===== config.mk =====
export PLATFORM = asap7
export DESIGN_NAME = covar_accum
export DESIGN_NICKNAME = d
export VERILOG_FILES = /design/src/rtl/covar_pkg.sv /design/src/rtl/covar_finalise.sv /design/src/rtl/covar_accum.sv
export SDC_FILE = /design/constraint.sdc
export NUM_CORES = 2
export LEC_CHECK = 0
export BUFFER_PORTS_ARGS = -buffer_cell BUFx2_ASAP7_75t_R
export CORE_MARGIN = 1
export CORE_UTILIZATION = 36
export CORNER = TC
export DETAILED_ROUTE_END_ITERATION = 10
export GPL_TIMING_DRIVEN = 0
export SETUP_SLACK_MARGIN = 40.0
export SYNTH_ARGS = -nofsm -noshare
export SYNTH_HDL_FRONTEND = slang
export SYNTH_SLANG_ARGS = --single-unit

===== constraint.sdc =====
# times in ps, capacitances in fF
create_clock -name clk -period 1805 [get_ports clk]
set_input_delay 270.75 -clock clk [delete_from_list [all_inputs] [get_ports clk]]
set_output_delay 270.75 -clock clk [all_outputs]
set_load 3 [all_outputs]

===== src/rtl/covar_pkg.sv =====
// Shared types and helpers for the covariance accumulator slice: sample/result
// widths, the accumulate/finalise FSM state encoding, and the 16-bit
// saturation functions used when scaling (co)variances and means.
package covar_pkg;

  localparam int SMP_W = 16;  // sample width (signed)
  localparam int RES_W = 16;  // result width

  typedef enum logic [2:0] {
    ST_ACC  = 3'd0,
    ST_FIN1 = 3'd1,
    ST_FIN2 = 3'd2,
    ST_FIN3 = 3'd3,
    ST_OUT  = 3'd4
  } state_t;

  // Clamp a signed value to the unsigned 16-bit range [0, 65535].
  function automatic logic [RES_W-1:0] sat_u16(input logic signed [63:0] v);
    logic [RES_W-1:0] res;
    if (v < 64'sd0) begin
      res = '0;
    end else if (v > 64'sd65535) begin
      res = 16'hFFFF;
    end else begin
      res = v[RES_W-1:0];
    end
    return res;
  endfunction

  // Clamp a signed value to the signed 16-bit range [-32768, 32767].
  function automatic logic [RES_W-1:0] sat_s16(input logic signed [63:0] v);
    logic [RES_W-1:0] res;
    if (v > 64'sd32767) begin
      res = 16'h7FFF;
    end else if (v < -64'sd32768) begin
      res = 16'h8000;
    end else begin
      res = v[RES_W-1:0];
    end
    return res;
  endfunction

endpackage


===== src/rtl/covar_finalise.sv =====
// Finalise datapath: one shared multiplier turns window sums into a scaled,
// saturated (co)variance; combinational, the step input picks the operands.
// Ports: i_step (FIN1=var_x, FIN2=var_y, FIN3=covar_xy), i_sx/i_sy (linear
//   sums), i_sxx/i_syy/i_sxy (quadratic sums), o_res (16-bit result bits).
module covar_finalise
  import covar_pkg::*;
#(
  parameter int LOG2N     = 4,
  parameter int VAR_SHIFT = 14
) (
  input  state_t                          i_step,
  input  logic signed [SMP_W+LOG2N-1:0]   i_sx,
  input  logic signed [SMP_W+LOG2N-1:0]   i_sy,
  input  logic signed [2*SMP_W+LOG2N-1:0] i_sxx,
  input  logic signed [2*SMP_W+LOG2N-1:0] i_syy,
  input  logic signed [2*SMP_W+LOG2N-1:0] i_sxy,
  output logic        [RES_W-1:0]         o_res
);

  localparam int SW = SMP_W + LOG2N;       // linear sum width
  localparam int QW = 2*SMP_W + LOG2N;     // quadratic sum width
  localparam int PW = 2*SW;                // Sp*Sq product width
  localparam int DW = PW + 1;              // exact N*Sqq - Sp*Sq width
  localparam int SH = 2*LOG2N + VAR_SHIFT; // /N^2 plus output scaling

  logic signed [SW-1:0] w_p;
  logic signed [SW-1:0] w_q;
  logic signed [QW-1:0] w_qq;
  logic signed [PW-1:0] w_prod;
  logic signed [DW-1:0] w_qq_sh;
  logic signed [DW-1:0] w_prod_x;
  logic signed [DW-1:0] w_d;
  logic signed [DW-1:0] w_r;
  logic signed [63:0]   w_r64;

  // Operand select; FIN1 operands double as the idle default.
  always_comb begin
    w_p  = i_sx;
    w_q  = i_sx;
    w_qq = i_sxx;
    case (i_step)
      ST_FIN2: begin
        w_p  = i_sy;
        w_q  = i_sy;
        w_qq = i_syy;
      end
      ST_FIN3: begin
        w_q  = i_sy;
        w_qq = i_sxy;
      end
      default: ;
    endcase
  end

  assign w_prod   = w_p * w_q;
  // N*Sqq as a left shift, sign-extended by one bit to the exact D width.
  assign w_qq_sh  = {w_qq[QW-1], w_qq, {LOG2N{1'b0}}};
  assign w_prod_x = {w_prod[PW-1], w_prod};
  assign w_d      = w_qq_sh - w_prod_x;
  // Arithmetic shift floors toward -inf, so small negative covariances become -1.
  assign w_r      = w_d >>> SH;
  assign w_r64    = {{(64-DW){w_r[DW-1]}}, w_r};

  assign o_res = (i_step == ST_FIN3) ? sat_s16(w_r64) : sat_u16(w_r64);

endmodule


===== src/rtl/covar_accum.sv =====
// Window (co)variance accumulator: sums 2**LOG2N signed (x,y) pairs, then
// emits var_x, var_y, covar_xy as one valid/ready beat (result 4 cycles after
// the cycle the last pair is presented); in_ready drops while finalising and
// while the result beat is stalled. Optional macro COVAR_MEAN_OUT_EN adds
// mean_x/mean_y outputs.
// Ports: clk, rst_n (sync, active-low); in_valid/in_ready/in_x/in_y sample
//   stream; win_clr restarts a partial window; out_valid/out_ready result
//   handshake; var_x, var_y (unsigned), covar_xy (signed) results.
module covar_accum
  import covar_pkg::*;
#(
  parameter int LOG2N     = 4,
  parameter int VAR_SHIFT = 14
) (
  input  logic                    clk,
  input  logic                    rst_n,
  input  logic                    in_valid,
  output logic                    in_ready,
  input  logic signed [SMP_W-1:0] in_x,
  input  logic signed [SMP_W-1:0] in_y,
  input  logic                    win_clr,
  output logic                    out_valid,
  input  logic                    out_ready,
  output logic        [RES_W-1:0] var_x,
  output logic        [RES_W-1:0] var_y,
  output logic signed [RES_W-1:0] covar_xy
`ifdef COVAR_MEAN_OUT_EN
  ,
  output logic signed [RES_W-1:0] mean_x,
  output logic signed [RES_W-1:0] mean_y
`endif
);

  localparam int SW = SMP_W + LOG2N;
  localparam int QW = 2*SMP_W + LOG2N;
  localparam logic [LOG2N-1:0] CNT_LAST = '1;  // N-1

  state_t r_state;
  state_t w_state_nxt;

  logic [LOG2N-1:0]     r_cnt;
  logic signed [SW-1:0] r_sx;
  logic signed [SW-1:0] r_sy;
  logic signed [QW-1:0] r_sxx;
  logic signed [QW-1:0] r_syy;
  logic signed [QW-1:0] r_sxy;

  logic [RES_W-1:0] r_var_x;
  logic [RES_W-1:0] r_var_y;
  logic [RES_W-1:0] r_covar;

  logic w_accept;
  logic signed [2*SMP_W-1:0] w_xx;
  logic signed [2*SMP_W-1:0] w_yy;
  logic signed [2*SMP_W-1:0] w_xy;
  logic [RES_W-1:0] w_fin_res;

  // Clear wins over a sample presented in the same cycle.
  assign w_accept = (r_state == ST_ACC) && in_valid && !win_clr;

  assign w_xx = in_x * in_x;
  assign w_yy = in_y * in_y;
  assign w_xy = in_x * in_y;

  covar_finalise #(
    .LOG2N     (LOG2N),
    .VAR_SHIFT (VAR_SHIFT)
  ) u_fin (
    .i_step (r_state),
    .i_sx   (r_sx),
    .i_sy   (r_sy),
    .i_sxx  (r_sxx),
    .i_syy  (r_syy),
    .i_sxy  (r_sxy),
    .o_res  (w_fin_res)
  );

  // State register
  always_ff @(posedge clk) begin
    if (!rst_n) begin
      r_state <= ST_ACC;
    end else begin
      r_state <= w_state_nxt;
    end
  end

  // Next state and handshake outputs
  always_comb begin
    w_state_nxt = r_state;
    in_ready    = 1'b0;
    out_valid   = 1'b0;
    case (r_state)
      ST_ACC: begin
        in_ready = 1'b1;
        if (w_accept && (r_cnt == CNT_LAST)) begin
          w_state_nxt = ST_FIN1;
        end
      end
      ST_FIN1: w_state_nxt = ST_FIN2;
      ST_FIN2: w_state_nxt = ST_FIN3;
      ST_FIN3: w_state_nxt = ST_OUT;
      ST_OUT: begin
        out_valid = 1'b1;
        if (out_ready) begin
          w_state_nxt = ST_ACC;
        end
      end
      default: w_state_nxt = ST_ACC;
    endcase
  end

  // Accumulators and counter
  always_ff @(posedge clk) begin
    if (!rst_n) begin
      r_cnt <= '0;
      r_sx  <= '0;
      r_sy  <= '0;
      r_sxx <= '0;
      r_syy <= '0;
      r_sxy <= '0;
    end else if (((r_state == ST_ACC) && win_clr) ||
                 ((r_state == ST_OUT) && out_ready)) begin
      r_cnt <= '0;
      r_sx  <= '0;
      r_sy  <= '0;
      r_sxx <= '0;
      r_syy <= '0;
      r_sxy <= '0;
    end else if (w_accept) begin
      // Counter wraps to 0 on the window's last pair.
      r_cnt <= r_cnt + 1'b1;
      r_sx  <= r_sx  + {{LOG2N{in_x[SMP_W-1]}}, in_x};
      r_sy  <= r_sy  + {{LOG2N{in_y[SMP_W-1]}}, in_y};
      r_sxx <= r_sxx + {{LOG2N{w_xx[2*SMP_W-1]}}, w_xx};
      r_syy <= r_syy + {{LOG2N{w_yy[2*SMP_W-1]}}, w_yy};
      r_sxy <= r_sxy + {{LOG2N{w_xy[2*SMP_W-1]}}, w_xy};
    end
  end

  // Result registers, one written per finalise step, held through OUT.
  always_ff @(posedge clk) begin
    if (!rst_n) begin
      r_var_x <= '0;
      r_var_y <= '0;
      r_covar <= '0;
    end else begin
      case (r_state)
        ST_FIN1: r_var_x <= w_fin_res;
        ST_FIN2: r_var_y <= w_fin_res;
        ST_FIN3: r_covar <= w_fin_res;
        default: ;
      endcase
    end
  end

  assign var_x    = r_var_x;
  assign var_y    = r_var_y;
  assign covar_xy = r_covar;

`ifdef COVAR_MEAN_OUT_EN
  logic signed [RES_W-1:0] r_mean_x;
  logic signed [RES_W-1:0] r_mean_y;
  logic signed [63:0]      w_sx_ext;
  logic signed [63:0]      w_sy_ext;

  assign w_sx_ext = {{(64-SW){r_sx[SW-1]}}, r_sx};
  assign w_sy_ext = {{(64-SW){r_sy[SW-1]}}, r_sy};

  always_ff @(posedge clk) begin
    if (!rst_n) begin
      r_mean_x <= '0;
      r_mean_y <= '0;
    end else if (r_state == ST_FIN1) begin
      r_mean_x <= sat_s16(w_sx_ext >>> LOG2N);
      r_mean_y <= sat_s16(w_sy_ext >>> LOG2N);
    end
  end

  assign mean_x = r_mean_x;
  assign mean_y = r_mean_y;
`endif

endmodule


# Yosys cells after proc, flatten, opt, wreduce, memory -nomap -nowiden
# Index checks and enable logic that the tools add are counted.
word_totals:
  ff_bits: 203
  inputBits: 37
  out_inout_bits: 50
  word_cells: 57
op_classes:
  n_addsub: 7
  multipliers: 4
  order_cmp: 4
  eq_ne: 7
  n_mux: 13
  bitwise_logic: 1
  n_reduce_logical: 11
ops:
  columns: ["op", "count"]
  rows:
  - ["$add A36 B36 Y36", 3]
  - ["$mul A16 B16 Y32", 3]
  - ["$mux W16", 5]
  - ["$pmux W36 S2", 1]
  - ["$sub A40 B40 Y41", 1]
  - ["$add A20 B20 Y20", 2]
  - ["$mul A20 B20 Y40", 1]
  - ["$mux W20", 2]
  - ["$gt A19 B16 Y1 const B", 1]
  - ["$gt A19 B17 Y1 const B", 1]
  - ["$lt A19 B1 Y1 const B", 1]
  - ["$lt A19 B16 Y1 const B", 1]
  - ["$pmux W3 S5", 1]
  - ["$eq A3 B2 Y1 const B", 2]
  - ["$mux W3", 2]
  - ["$logic_and A1 B1 Y1", 5]
  - ["$add A4 B1 Y4 const B", 1]
  - ["$eq A4 B4 Y1 const B", 1]
  - ["$reduce_or A2 Y1", 2]
  - ["$eq A3 B1 Y1 const B", 1]
  - ["$eq A3 B3 Y1 const B", 1]
  - ["$logic_not A3 Y1", 1]
  - ["$mux W1", 2]
  - ["$ne A2 B1 Y1 const B", 1]
  - ["5 further kinds", 5]

# Depth between registers and ports, before layout
depth:
  depth_word: 9
  mapped_depth: 39
  ltp_nobuf: 34

# Hierarchy
# Synthesis repeated with hierarchy kept, for this count alone.
unflattened:
  cells_unflattened: 7906
  area_unflattened_um2: 880.224
by_module_without_submodules:
  columns: ["mod", "n_inst", "cells_each", "area_each_um2", "seq_area_each_um2"]
  rows:
  - ["covar_accum", 1, 5263, 609.590, 59.195]
  - ["covar_finalise", 1, 2643, 270.634, 0.000]

# Least setup slack after synthesis
# OpenSTA, ideal clock, no wires.
synth_path:
  path_kind: "input port to flip-flop"
  start: "input port in_x[1]"
  end: "register r_sxx[35]"
  setup_time_ps: 17.2
  t_arrival_ps: 1498.8
  required_ps: 1787.8
  path_slack_ps: 289.0
  stages: 35
  path_buffers: 5
  cell_sequence: "BUFx2 -> BUFx2 -> BUFx2 -> BUFx2 -> BUFx2 -> AND2x2 -> FAx1 -> INVx1 -> FAx1 -> INVx1 -> FAx1 -> INVx1 -> FAx1 -> INVx1 -> FAx1 -> INVx1 -> FAx1 -> OR2x2 -> MAJx2 -> OR4x1 -> AND2x2 -> OA31x2 -> AO211x2 -> OA211x2 -> OR3x1 -> MAJx2 -> MAJx2 -> XNOR2x2 -> AO221x1 -> AO222x2 -> OA211x2 -> OR4x1 -> AO21x1 -> XOR2x2 -> AND2x2"
synth_between:
  elab_chain_len: 2
synth_lines:
  columns: ["element", "line", "source"]
  rows:
  - ["from (decl)", "covar_accum.sv:19", "input logic signed [SMP_W-1:0] in_x,"]
  - ["$mul A16 B16 Y32", "covar_accum.sv:61", "assign w_xx = in_x * in_x;"]
  - ["$add A36 B36 Y36", "covar_accum.sv:134", "r_sxx <= r_sxx + {{LOG2N{w_xx[2*SMP_W-1]}}, w_xx};"]
  - ["to (signal assigned)", "covar_accum.sv:134", null]
  - ["to (decl)", "covar_accum.sv:44", "logic signed [QW-1:0] r_sxx;"]
# Every way passes these cells.
# A chain may end at the register's enable or synchronous reset.

# Final worst setup path
# Ends and elaborated chain as after synthesis.

==> results.yml <==
outcome:
  status: "finished clean"
clock_network:
  cts_setup_buffers: 0
  cts_inserted_buffers: 14
  cts-root-buf: "BUFx16f"
  clkSinkCount: 203
  cts_hold_buf: 0
  cts_resized: 0
  cts_max_level: 1
  clkSlewWorstSetupHoldPaths_ps: 17
  cts_tree: "done"
  insertion_delay_ps: 80
  cts_max_path_buffers: 3
global_routing:
  grt_first_pass_wirelength_mm: 35.3
  grt_use_total: 0.110
  grt.overflow.total: 0
  grt_pass1_vias: 58200
  grt_max_degree: 25
finish:
  area_delta_synth_final_pct: 3.07
  nFillCells: 11600
  diodes: 0
  drive_above_1_share: 0.390
  design.final.nets: 8779
logic_synthesis:
  syn_area_sq_um: 860
  ys_types: 50
  ys_seq_area_frac: 0.0688
  async_flop_share: 0
  yosys-top-cells-area: "FAx1 (22%), XNOR2x2 (14%), INVx1 (8.5%)"
  syn_area_per_cell_sq_um: 0.111
  synth_warnings: 1
  synth_commonest_cells: "INVx1 (1679), FAx1 (935), XNOR2x2 (735), AND2x2 (732), NAND2x1 (659)"
  synth_most_common_cell: "INVx1"
  yosysTopAreaCell: "FAx1"
  ys.flop_type: "DFFHQNx1"
  synth_top_area_share: 0.222
  syn_nets: 8687
  ys_ff_latch: 203
  synthCells: 7715
die:
  floorplan.initialDensity: 0.362
  die_area_sq_um: 2590
  placeableCoreArea_sq_um: 2370
  core.rowCount: 180
  die_h_um: 50.9
  pin_count: 87
  die_w_um: 50.9
detailed_routing:
  drc: 0
  antenna_left: 0
  drt_first_pass_iters: 6
  wl_per_cell_um: 2.93
  drt-m2-wl_mm: 8.50
  vias_per_cell: 7.73
  wl_m3_mm: 12.0
  wl_m4_mm: 2.86
  vias: 63900
  drt-total-wl_mm: 24.2
  drtIter0Drc: 1498
sta:
  final_max_slew_viol_count: 0
  max_slew_margin: 0.302
  setup_viol: 0
  rsz0062_at_grt: "no"
  max_clock_freq_mhz: 600
  period_share: 0.923
  fin_crit_ps: 1666
  final_hold_viol_count: 0
  final.setup.tns_ps: 0
  tightest_slew_ps: 223
  fin_skew_ps: 9.20
worst_hold_path:
  hold_class: "flop to flop"
critical_path:
  crit_slowest_cell: "FAx1"
  arrival_ps: 1729
  worstSetupEndpointType: "flop"
  path_max_fanout: 10
  worstSetupPathType: "input pin to flop"
  critPathRequiredTime_ps: 1868
  rrSetupSlack_ps: 327
  worstSetupStartpointType: "input pin"
  crit_path_max_incr_delay_ps: 127
place:
  dp_hpwl_mm: 20.6
  place_congestion: 0.637
  port_buffers: 76
flow_run:
  drv_cap: 0
==> metrics by stage <==
stage / instance area, sq um / instances / worst slack, ps / utilization / hold slack [ps]
2_1_floorplan: 860 / 7715 / 289 / - / 63.1
3_3_place_gp: 879 / 8242 / 65.4 / 0.370 / 64.8
3_5_place_dp: 879 / 8242 / 54.0 / 0.370 / 64.7
4_1_cts: 886 / 8266 / 138 / 0.374 / 65.3
5_1_grt: 886 / 8266 / 83.4 / 0.374 / 66.7
6_report: 886 / 8266 / 139 / 0.374 / 65.5
==> logic make-up (layout without fill, tap and decap cells) <==
logic type      after synthesis  after routing  synth area share
xor+xnor                    943            943             0.176
fa+ha+maj                  1275           1275             0.274
buf+inv                    2075           2175             0.119
flops                       203            203            0.0688
compound gates              995            995             0.131
simple gates               2224           2224             0.230
==> worst paths after layout <==
check,start,cells past startpoint,to
worst max-delay path,in_x[1],36,r_sxx[35]$_SDFFE_PP0P_
worst min-delay path,r_cnt[3]$_SDFFE_PP0P_,2,r_cnt[3]$_SDFFE_PP0P_
worst max register to register,r_state[1]$_SDFFE_PN0P_,39,covar_xy[10]$_SDFFE_PN0P_
worst min register to register,r_cnt[3]$_SDFFE_PP0P_,2,r_cnt[3]$_SDFFE_PP0P_
==> per-layer routing <==
layer | global-route usage | vias up | share of wire
M1 | - | 21800 | -
M2 | 0.253 | 37400 | 0.35
M3 | 0.230 | 4351 | 0.50
M4 | 0.0298 | 310 | 0.12
M5 | 0.0220 | 16 | 0.031
M6 | 0.00103 | 6 | 0.0011
M7 | 0.000297 | - | 0.00050
==> state kept, by name, indices dropped and copies added, names as in the netlist <==
signal	cells
r_state	3
covar_xy	16
r_sxy	36
r_cnt	4
var_x	16
r_sxx	36
r_sx	20
r_syy	36
var_y	16
r_sy	20
==> layout make-up <==
class	count	area (sq um)	share of cell area
Tap cell	451	13.2	0.0148
Clock buffer	18	6.47	0.00730
Multi-Input combinational cell	5437	698	0.788
Inverter	1680	73.5	0.0829
Sequential cell	203	59.2	0.0668
Clock inverter	6	1.22	0.00138
Timing Repair Buffer	76	5.54	0.00625
Buffer	395	29.3	0.0330
==> worst max-delay path, delay by kind of cell <==
kind | cells | cell delay (ps)
fa+ha+maj | 7 | 422
compound gates | 7 | 250
buf+inv | 11 | 377
simple gates | 9 | 303
xor+xnor | 2 | 78
==> cells in the final DEF (no fill, tap or decap), types with 22 or more instances in the layout <==
cell type,netlist,final
INVx1,1679,1679
FAx1,935,935
XNOR2x2,735,735
AND2x2,732,732
NAND2x1,659,659
BUFx2,382,460
MAJx2,340,340
AO21x1,271,271
AND3x1,254,254
XOR2x2,204,204
DFFHQNx1,203,203
OR3x1,180,180
OA21x2,172,172
OA211x2,164,164
OAI21x1,144,144
OR2x2,143,143
NOR2x1,119,119
AOI21x1,85,85
OR4x1,46,46
AND4x1,45,45
AO221x1,25,25
AO32x1,22,22
Power is left out: the tool's default activity adds up to more than one toggle a clock period on the data nets, which glitch-free logic cannot reach.
